<file path="src/rtl/mdr_driver_pkg.sv">
// Shared types for the mdr command-side driver: opcodes, driver FSM states,
// response status codes and default-width data buses.
package mdr_driver_pkg;

  localparam int MDR_DW = 16;

  typedef enum logic [1:0] {
    OP_MULT = 2'd0,
    OP_DIV  = 2'd1,
    OP_ROOT = 2'd2,
    OP_INV  = 2'd3
  } op_t;

  typedef enum logic [1:0] {
    IDLE  = 2'd0,
    START = 2'd1,
    RUN   = 2'd2,
    RESP  = 2'd3
  } drv_state_e;

  typedef enum logic [1:0] {
    ST_OK      = 2'd0,
    ST_ERR     = 2'd1,
    ST_TIMEOUT = 2'd2
  } rsp_status_e;

  // Operand bus and double-width result bus at the default operand width.
  typedef logic [MDR_DW-1:0]   data_in_t;
  typedef logic [2*MDR_DW-1:0] data_t;

endpackage

</file>
<file path="src/rtl/mdr_driver_timeout_counter.sv">
// Watchdog counter for the RUN phase: counts enabled cycles since the last
// clear and flags the last allowed cycle (count == TIMEOUT-1).
module timeout_counter #(
  parameter int TIMEOUT = 256
) (
  input  logic clk,
  input  logic rst,
  input  logic i_clear,
  input  logic i_enable,
  output logic o_expired
);

  localparam int CW = $clog2(TIMEOUT);

  logic [CW-1:0] count_q, count_d;

  // Clear wins over enable so a fresh command always starts from zero.
  always_comb begin
    count_d = count_q;
    if (i_clear)       count_d = '0;
    else if (i_enable) count_d = count_q + CW'(1);
  end

  // Count register, zeroed on asynchronous reset.
  always_ff @(posedge clk or negedge rst) begin
    if (!rst) count_q <= '0;
    else      count_q <= count_d;
  end

  assign o_expired = (count_q == CW'(TIMEOUT - 1));

endmodule

</file>
<file path="src/rtl/mdr_driver.sv">
// Command-side initiator for mdr: accepts one (op, X, Y) command, starts mdr,
// serves each operand request once, and returns result/remainder/status.
module mdr_driver
  import mdr_driver_pkg::*;
#(
  parameter int DW      = 16,
  parameter int TIMEOUT = 256
) (
  input  logic            clk,
  input  logic            rst,
  input  logic            cmd_valid,
  output logic            cmd_ready,
  input  logic [1:0]      cmd_op,
  input  logic [DW-1:0]   cmd_x,
  input  logic [DW-1:0]   cmd_y,
  output logic            mdr_start,
  output logic            mdr_load,
  output logic [DW-1:0]   mdr_data,
  output logic [1:0]      mdr_op,
  input  logic            mdr_load_x,
  input  logic            mdr_load_y,
  input  logic            mdr_ready,
  input  logic            mdr_error,
  input  logic [2*DW-1:0] mdr_result,
  input  logic [DW-1:0]   mdr_reminder,
  output logic            rsp_valid,
  input  logic            rsp_ready,
  output logic [2*DW-1:0] rsp_result,
  output logic [DW-1:0]   rsp_reminder,
  output logic [1:0]      rsp_status
);

  drv_state_e  state_q, state_d;
  logic [DW-1:0]   x_q, x_d, y_q, y_d;
  logic            x_sent_q, x_sent_d, y_sent_q, y_sent_d;
  logic            mdr_start_q, mdr_start_d, mdr_load_q, mdr_load_d;
  logic [DW-1:0]   mdr_data_q, mdr_data_d;
  logic [1:0]      mdr_op_q, mdr_op_d;
  logic            rsp_valid_q, rsp_valid_d;
  logic [2*DW-1:0] rsp_result_q, rsp_result_d;
  logic [DW-1:0]   rsp_reminder_q, rsp_reminder_d;
  rsp_status_e     rsp_status_q, rsp_status_d;
  logic            tmo_expired;

  timeout_counter #(.TIMEOUT(TIMEOUT)) u_timeout (
    .clk       (clk),
    .rst       (rst),
    .i_clear   (state_q == START),
    .i_enable  (state_q == RUN),
    .o_expired (tmo_expired)
  );

  // Next-state and registered-output decode; strobes default low each cycle.
  always_comb begin
    state_d        = state_q;
    x_d            = x_q;
    y_d            = y_q;
    x_sent_d       = x_sent_q;
    y_sent_d       = y_sent_q;
    mdr_start_d    = 1'b0;
    mdr_load_d     = 1'b0;
    mdr_data_d     = '0;
    mdr_op_d       = mdr_op_q;
    rsp_valid_d    = rsp_valid_q;
    rsp_result_d   = rsp_result_q;
    rsp_reminder_d = rsp_reminder_q;
    rsp_status_d   = rsp_status_q;
    unique case (state_q)
      IDLE: begin
        if (cmd_valid) begin
          x_d      = cmd_x;
          y_d      = cmd_y;
          x_sent_d = 1'b0;
          y_sent_d = 1'b0;
          if (op_t'(cmd_op) == OP_INV) begin
            // Invalid opcode never reaches mdr; answer immediately.
            state_d        = RESP;
            rsp_valid_d    = 1'b1;
            rsp_result_d   = '0;
            rsp_reminder_d = '0;
            rsp_status_d   = ST_ERR;
          end else begin
            state_d     = START;
            mdr_start_d = 1'b1;
            mdr_op_d    = cmd_op;
          end
        end
      end
      START: begin
        state_d = RUN;
      end
      RUN: begin
        // Completion and timeout outrank operand service, so a request
        // arriving with them is dropped.
        if (mdr_error) begin
          state_d        = RESP;
          rsp_valid_d    = 1'b1;
          rsp_result_d   = '0;
          rsp_reminder_d = '0;
          rsp_status_d   = ST_ERR;
        end else if (mdr_ready) begin
          state_d        = RESP;
          rsp_valid_d    = 1'b1;
          rsp_result_d   = mdr_result;
          rsp_reminder_d = mdr_reminder;
          rsp_status_d   = ST_OK;
        end else if (tmo_expired) begin
          state_d        = RESP;
          rsp_valid_d    = 1'b1;
          rsp_result_d   = '0;
          rsp_reminder_d = '0;
          rsp_status_d   = ST_TIMEOUT;
        end else if (mdr_load_x && !x_sent_q) begin
          mdr_load_d = 1'b1;
          mdr_data_d = x_q;
          x_sent_d   = 1'b1;
        end else if (mdr_load_y && !y_sent_q) begin
          mdr_load_d = 1'b1;
          mdr_data_d = y_q;
          y_sent_d   = 1'b1;
        end
      end
      RESP: begin
        if (rsp_ready) begin
          state_d     = IDLE;
          rsp_valid_d = 1'b0;
          mdr_op_d    = '0;
        end
      end
      default: state_d = IDLE;
    endcase
  end

  // State and output registers; reset drops any in-flight work.
  always_ff @(posedge clk or negedge rst) begin
    if (!rst) begin
      state_q        <= IDLE;
      x_q            <= '0;
      y_q            <= '0;
      x_sent_q       <= 1'b0;
      y_sent_q       <= 1'b0;
      mdr_start_q    <= 1'b0;
      mdr_load_q     <= 1'b0;
      mdr_data_q     <= '0;
      mdr_op_q       <= '0;
      rsp_valid_q    <= 1'b0;
      rsp_result_q   <= '0;
      rsp_reminder_q <= '0;
      rsp_status_q   <= ST_OK;
    end else begin
      state_q        <= state_d;
      x_q            <= x_d;
      y_q            <= y_d;
      x_sent_q       <= x_sent_d;
      y_sent_q       <= y_sent_d;
      mdr_start_q    <= mdr_start_d;
      mdr_load_q     <= mdr_load_d;
      mdr_data_q     <= mdr_data_d;
      mdr_op_q       <= mdr_op_d;
      rsp_valid_q    <= rsp_valid_d;
      rsp_result_q   <= rsp_result_d;
      rsp_reminder_q <= rsp_reminder_d;
      rsp_status_q   <= rsp_status_d;
    end
  end

  assign cmd_ready    = (state_q == IDLE);
  assign mdr_start    = mdr_start_q;
  assign mdr_load     = mdr_load_q;
  assign mdr_data     = mdr_data_q;
  assign mdr_op       = mdr_op_q;
  assign rsp_valid    = rsp_valid_q;
  assign rsp_result   = rsp_result_q;
  assign rsp_reminder = rsp_reminder_q;
  assign rsp_status   = rsp_status_q;

endmodule

</file>
<file path="config.mk">
export PLATFORM = ihp-sg13g2
export DESIGN_NAME = mdr_driver
export DESIGN_NICKNAME = d
export VERILOG_FILES = /design/src/rtl/mdr_driver_pkg.sv /design/src/rtl/mdr_driver_timeout_counter.sv /design/src/rtl/mdr_driver.sv
export SDC_FILE = /design/constraint.sdc
export NUM_CORES = 1
export LEC_CHECK = 0
export BUFFER_PORTS_ARGS = -buffer_cell sg13g2_buf_2
export CORE_UTILIZATION = 46
export CTS_CLUSTER_DIAMETER = 120
export DETAILED_ROUTE_END_ITERATION = 6
export PLACE_DENSITY = 0.77
export SETUP_SLACK_MARGIN = 0.2
export SLEW_MARGIN = 10
export SYNTH_ARGS = -nofsm -noshare
export SYNTH_HDL_FRONTEND = slang
export SYNTH_SLANG_ARGS = --single-unit
</file>
<file path="constraint.sdc">
create_clock -name clk -period 1.15 [get_ports clk]
set_input_delay 0.115 -clock clk [delete_from_list [all_inputs] [get_ports clk]]
set_output_delay 0.115 -clock clk [all_outputs]
set_load 0.02 [all_outputs]
</file>
==> results of run 1 <==
==> path summary, 6_finish.rpt <==
kind / slack (ns) / endpoint / cells past startpoint / startpoint
setup / recovery: 0.09 / rsp_result[5] / 7 / state_q[0]
hold / removal: 0.21 / mdr_start / 3 / cmd_op[0]
setup reg to reg: 0.09 / rsp_result[5] / 7 / state_q[0]
hold reg to reg: 0.28 / x_sent_q / 2 / x_sent_q
max in group asynchronous: 0.33 / y_q[8] / 4 / rst
min in group asynchronous: 0.37 / rsp_status[1] / 3 / rst
==> critical path, cell delays in order, from the launching register on <==
cell      delay [ns]
dfrbpq_2        0.19
nand2b_1        0.09
buf_1           0.08
nor3_2          0.12
a21oi_2         0.13
buf_2           0.13
buf_8           0.09
o21ai_1         0.09
==> cells by family (layout without fill, tap and decap cells) <==
kind of cell           count (synthesis)  count (layout)  share of synthesized area (%)
AOI/OAI and AO/OA                    100             100                           11.2
buffers and inverters                 83             472                           6.31
DFF                                  115             115                           65.3
muxes                                 32              32                           6.73
and+or+nand+nor                      114             114                           10.5
==> cells in the final DEF, fill, tap and decap left out, types with 4 or more instances in the layout <==
master / Yosys / layout
buf_8: 2 / 36
nand2_1: 60 / 58
a21oi_2: 1 / 4
inv_1: 58 / 71
a22oi_1: 19 / 19
dlygate4sd3_1: 0 / 90
buf_16: 0 / 8
buf_2: 8 / 176
nor3_2: 0 / 4
dfrbpq_2: 0 / 4
nor3_1: 8 / 4
o21ai_1: 63 / 63
mux2_1: 32 / 32
a21oi_1: 13 / 10
dfrbpq_1: 115 / 111
nor2_2: 0 / 16
buf_1: 15 / 52
buf_4: 0 / 39
nand3_1: 11 / 11
==> through the flow <==
step	power, uW	instance area [um^2]
floorplan	10000	8870
CTS	15200	13400
global route	16300	13800
global placement	11200	10600
detailed placement	11300	10600
finish	15600	13800
==> what timing repair did <==
action | in CTS | in global routing
hold buffers | 90 | 0
endpoints found under the setup margin | 100 | 109
hold endpoints to repair | 92 | 0
setup buffers | 12 | 11
pin swaps | 25 | 17
gates resized for setup | 57 | 33
==> Yosys cell counts <==
library cell    n
buf_2           8
nand4_1         3
a21oi_1        13
nand3_1        11
o21ai_1        63
and4_1          1
nor2b_1         2
inv_1          58
buf_8           2
or2_1           1
buf_1          15
and2_1          4
a221oi_1        2
a21oi_2         1
nand2_1        60
or3_1           1
nor3_1          8
nand2b_1        2
nor4_1          2
a21o_1          2
a22oi_1        19
dfrbpq_1      115
mux2_1         32
nor2_1         19
==> final cells by class <==
cell class,count,area share [%]
flip-flops and latches,115,40.8
repair buffers,351,31.5
multi-input cells,246,18.7
clock buffers,50,6.25
inverters,58,2.28
clock inverters,13,0.512
==> layer usage <==
layer   vias to the layer above  global-route usage [%]
Metal4                        0                   0.491
Metal5                        -                       0
Metal2                     2199                    29.0
Metal3                      130                    13.2
Metal1                     2341                       -
==> sequential cells by signal, indices dropped and copies added (netlist names), 2 cells and up <==
| register | flops |
|---|---|
| y_q | 16 |
| state_q | 2 |
| rsp_status | 2 |
| x_q | 16 |
| mdr_data | 16 |
| rsp_reminder | 16 |
| u_timeout.count_q | 8 |
| mdr_op | 2 |
| rsp_result | 32 |
==> power groups by stage <==
| stage | clock [uW] | sequential, uW | combinational [uW] |
|---|---|---|---|
| floorplan | 0 | 8270 | 1730 |
| global placement | 0 | 7910 | 3260 |
| detailed placement | 0 | 7950 | 3360 |
| CTS | 3350 | 7910 | 3940 |
| global route | 3590 | 8040 | 4660 |
| finish | 3360 | 7950 | 4340 |
==> impl_results.md, run 1 <==
- Register area share after synthesis: 65.3%
- WL Metal4: 868 um
- CTS Sinks: 115
- Design internal power: 11700 uW
- Die Width: about 170 um
- Fillers: 666
- Total track usage: 10.2%
- Synth warn: 1
- Iter 0 DRT Violations: roughly 280
- Status: finished, violations left
- Final Hold Vio Count: 0
- Share of cells above drive strength 1: 35.1%
- # H-tree levels: 5
- Slew margin rel.: ~90%
- Vias/cell: 5.61
- Hold WC Path Type: primary input to flop
- Dpl ws: -0.0837 ns
- DR top layer: Metal4
- Part of the cycle the worst path needs: 92.4%
- Placed insts: 657
- Max Cap Violations: 0
- Post-DP HPWL: around 15000 um
- Combinational share of power: around 28%
- Sw power: 3920 uW
- F_max: 941 MHz
- Net Sw Frac: ~25%
- Area grow syn2layout: 60.2%
- # diodes: 0
- Clk Tree Root Cell: buf_4
- Routed vias: 4670
- Maximum buffer depth of the clock tree: 3
- Clock power share: 21.5%
- Post-layout min period: 1.06 ns
- Synth top area share: 65.3%
- Seq pwr share: between 50% and 60%
- Hold WS: about 0.21 ns
- Sequential cell area: 5640 um^2
- Pwr per Cell Area: between 1000 and 1500 nW/um^2
- Non-Filler Instances: 833
- Initial Utilization: 47.9%
- Worst Tran Pin Value: 0.248 ns
- CTS tree: built
- First-pass GRT wire length: about 34000 um
- Netlist cell types: 24
- Syn nets: 534
- WS Path Type: flop to flop
- Seq cells post-synth: 115
- # rows: 35
- Leading area contributor after synthesis: dfrbpq_1
- Syn avg cell area: 19.4 um^2
- Post-route worst setup slack: slightly below 0.09 ns
- Total grt overflow: 0
- Worst-skew pair later-pin latency: 0.42 ns
- Drt pass-1 iters: 4
- IO Port Bufs: 161
- Routed length on Metal2: about 14000 um
- CP Data Required Time: 1.43 ns
- CP Capture Type: flop
- Endpoints failing setup: 0
- Final core occ: 76.7%
- Max FO, Critical Path: 7
- Clock Skew: 0.0109 ns
- DRC violations left: 0
- Total CTS buffers: 49
- RSZ-0062 raised after global routing: true
- Failing checks: fanout limit
- Well-Tap Cells: 0
- Gate Count Post-Synth: ~440
- Max-fanout violation count: 1
- Arrival time at the worst endpoint: 1.35 ns
- Setup TNS Final: 0 ns
- IO Count: 162
- Worst vdd ir: 0.0135 V
- Avg WL per Cell: about 28 um
- Area of the mapped netlist: 8630 um^2
- Number of global-route vias before repair: 4739
- Slew Limit Fails: 0
- Leakage power: 0.415 uW
- Startpoint Class: flop
- RePlAce Congestion: 0.512
- Full die area: approximately 30000 um^2
- Top post-synthesis cells by area: dfrbpq_1 65%, mux2_1 6.7%, o21ai_1 6.6%
- Post-route ant nets: 0
- Nets: 911
- Largest net degree at the start of global routing: 17
- Routed Wire Length: between 20000 and 25000 um
- Core Area: 18000 um^2
- Area of the multi-input gates: 2580 um^2
- Die Y: 172 um
- Initial antenna violation count: 0
- Clock slew at reported path FFs: 0.04 ns
- DR WL Metal3: roughly 8400 um
Power figures use the tool's default switching activity.
==> inputs of run 2 (changes only) <==
--- a/config.mk
+++ b/config.mk
@@ -5,11 +5,12 @@
 export SDC_FILE = /design/constraint.sdc
 export NUM_CORES = 1
 export LEC_CHECK = 0
+export ABC_AREA = 1
 export BUFFER_PORTS_ARGS = -buffer_cell sg13g2_buf_2
-export CORE_UTILIZATION = 46
+export CORE_UTILIZATION = 47
 export CTS_CLUSTER_DIAMETER = 120
 export DETAILED_ROUTE_END_ITERATION = 6
-export PLACE_DENSITY = 0.77
+export PLACE_DENSITY = 0.78
 export SETUP_SLACK_MARGIN = 0.2
 export SLEW_MARGIN = 10
 export SYNTH_ARGS = -nofsm -noshare
==> run 2 against run 1 <==
Against the previous run:
- the run still ends with fanout limit unresolved
- hold slack got worse by 0.13 ns
- critical path depth rose by 2
- sequential power rose by 2%
- utilization fell by 2.8 points
- register-to-register slack improved by 0.03 ns
- largest cell class unchanged
==> impl_results.md, run 2 <==
- Hold WC Path Type: primary input to flop
- Clock power share: about 21%
- # diodes: 0
- Total CTS buffers: 49
- Leakage power: between 0.4 and 0.5 uW
- Syn avg cell area: 20.7 um^2
- CTS Sinks: 115
- Startpoint Class: flop
- IO Port Bufs: 161
- Reg2reg setup slack: 0.12 ns
- Seq pwr share: 50.2%
- Initial Utilization: roughly 48%
- # H-tree levels: 5
- Register area share after synthesis: a little over three fifths
- Post-DP HPWL: 14100 um
- Post-synth top cells: 119 x nand2_1, 115 x dfrbpq_1, 53 x nand2_2, 32 x mux2_1, 26 x nor2_1
- Iter 0 DRT Violations: 292
- Worst-skew pair later-pin latency: approximately 0.43 ns
- Slew margin rel.: 90.8%
- Syn nets: ~520
- Netlist cell types: 24
- Maximum buffer depth of the clock tree: 3
- Routed vias: about 4400
- Clock Skew: roughly 0.012 ns
- Drt pass-1 iters: 4
- Vias/cell: 5.50
- Die Y: 173 um
- Sw power: roughly 4100 uW
- Most frequent cell after synthesis: nand2_1
- Largest net degree at the start of global routing: 17
- CTS tree: built
- Top_reg_cell synth: dfrbpq_1
- Part of the cycle the worst path needs: slightly below 90%
- WS Path Type: flop to flop
- Leading area contributor after synthesis: dfrbpq_1
- RSZ-0062 raised after global routing: true
- Synth warn: 1
- Final core occ: about 74%
- CP Data Required Time: 1.45 ns
- WL Metal4: 1050 um
- Avg WL per Cell: 28.1 um
- Commonest non-fill, non-tap cells in the layout: 175 x buf_2, 111 x dfrbpq_1, 102 x nand2_2, 88 x dlygate4sd3_1, 70 x nand2_1
- Net Sw Frac: 25.5%
- Top post-synthesis cells by area: dfrbpq_1 63%, nand2_1 9.7%, mux2_1 6.5%
- Clock slew at reported path FFs: 0.04 ns
- Well-Tap Cells: 0
- IO Count: 162
- Die Width: about 170 um
- Routed Wire Length: 22600 um
- Max FO, Critical Path: 8
- F_max: 972 MHz
- Area of the mapped netlist: 8900 um^2
- Seq cells post-synth: 115
- Share of cells above drive strength 1: 48.9%
- Area grow syn2layout: 55.1%
- Clk Tree Root Cell: buf_4
- DR WL Metal3: just over 9000 um
- Fillers: between 700 and 800
- RePlAce Congestion: 0.580
- Max Cap Violations: 0
- Post-layout min period: 1.03 ns
- Number of flip-flops in the largest register: 32
- Full die area: 29800 um^2
- Routed length on Metal2: 12500 um
- Worst Tran Pin Value: roughly 0.23 ns
- Final Hold Vio Count: 0
- Max-fanout violation count: 1
- Core Area: 18700 um^2
- Arrival time at the worst endpoint: 1.33 ns
- First-pass GRT wire length: 33700 um
- Commonest non-fill, non-tap cell in the layout: buf_2
- DRC violations left: 0
- Combinational share of power: 29.2%
- Total grt overflow: 0
- Gate Count Post-Synth: 431
- Initial antenna violation count: 0
- Endpoints failing setup: 0
- Failing checks: fanout limit
- # rows: 36
- Setup TNS Final: 0 ns
- Worst vdd ir: 0.0134 V
- Total track usage: 10.2%
- Number of global-route vias before repair: about 4700
- Slew Limit Fails: 0
- Status: finished, violations left
- Design internal power: 12100 uW
- Nets: 883
- Post-route ant nets: 0
- CP Capture Type: flop
- Pwr per Cell Area: 1170 nW/um^2
- Synth top area share: 63.3%
## run 2: per-stage QoR
stage / cell area (um^2) / power, uW / hold slack (ns) / setup WS, ns / cells
6_report: 13800 / 16200 / 0.0814 / 0.122 / 804
5_1_grt: 13800 / 16900 / 0.0646 / 0.0402 / 804
4_1_cts: 13400 / 15800 / 0.0645 / 0.121 / 790
3_3_place_gp: 10400 / 11300 / 0.275 / 0.113 / 625
3_5_place_dp: 10400 / 11500 / 0.278 / 0.0523 / 625
2_1_floorplan: 8910 / 10500 / 0.212 / 0.206 / 431
## run 2: layout make-up
class | count | area, um^2 | share of cell area, %
multi-input cells | 282 | 3020 | 21.9
clock inverters | 13 | 70.8 | 0.513
clock buffers | 49 | 856 | 6.20
inverters | 14 | 87.1 | 0.631
repair buffers | 331 | 4120 | 29.9
flip-flops and latches | 115 | 5640 | 40.9
## run 2: worst paths after layout
kind                            cells past startpoint       startpoint                   end
worst max-delay path                                9       state_q[0]         rsp_result[5]
worst min-delay path                                6        mdr_ready         rsp_status[1]
worst max register to register                      9       state_q[0]         rsp_result[5]
worst min register to register                      2  rsp_reminder[3]       rsp_reminder[3]
max in group asynchronous                           4              rst  u_timeout.count_q[4]
min in group asynchronous                           2              rst        rsp_result[15]
## run 2: power groups by stage
stage          Clock, uW  Sequential [uW]  Combinational (uW)
2_1_floorplan          0             8420                2070
6_report            3340             8120                4730
5_1_grt             3590             8220                5040
3_5_place_dp           0             8130                3330
3_3_place_gp           0             8090                3230
4_1_cts             3350             8100                4370
## run 2: logic make-up after synthesis
logic type             count (synthesis)  synth area share [%]
flip-flops                           115                  63.3
multiplexers                          32                  6.52
buffers and inverters                 34                  5.93
AO/OA/AOI/OAI                         35                  3.97
AND/OR/NAND/NOR                      215                  20.3
## run 2: worst max-delay path: stages, from the launching register on
cell	delay [ns]
dfrbpq_2	0.20
inv_4	0.03
nand2_2	0.08
nor3_2	0.14
nand2_2	0.09
nand2_2	0.08
buf_16	0.11
buf_16	0.08
nand2_2	0.05
nand2_2	0.03
## run 2: per-layer routing
| layer | track usage [%] | vias up | share of wire (%) |
|---|---|---|---|
| Metal2 | 27.7 | 2059 | 55 |
| Metal1 | - | 2221 | - |
| Metal3 | 14.2 | 140 | 40 |
| Metal4 | 0.353 | 0 | 4.6 |
| Metal5 | 0 | - | 0 |
## run 2: timing repair
item | 4_1_cts | 5_1_grt
pin swaps | 21 | 12
resized for setup | 76 | 67
setup endpoints to repair | 71 | 114
setup buffers | 15 | 14
hold buffers | 88 | 0
gates cloned | 0 | 0
endpoints found under the hold margin | 89 | 0
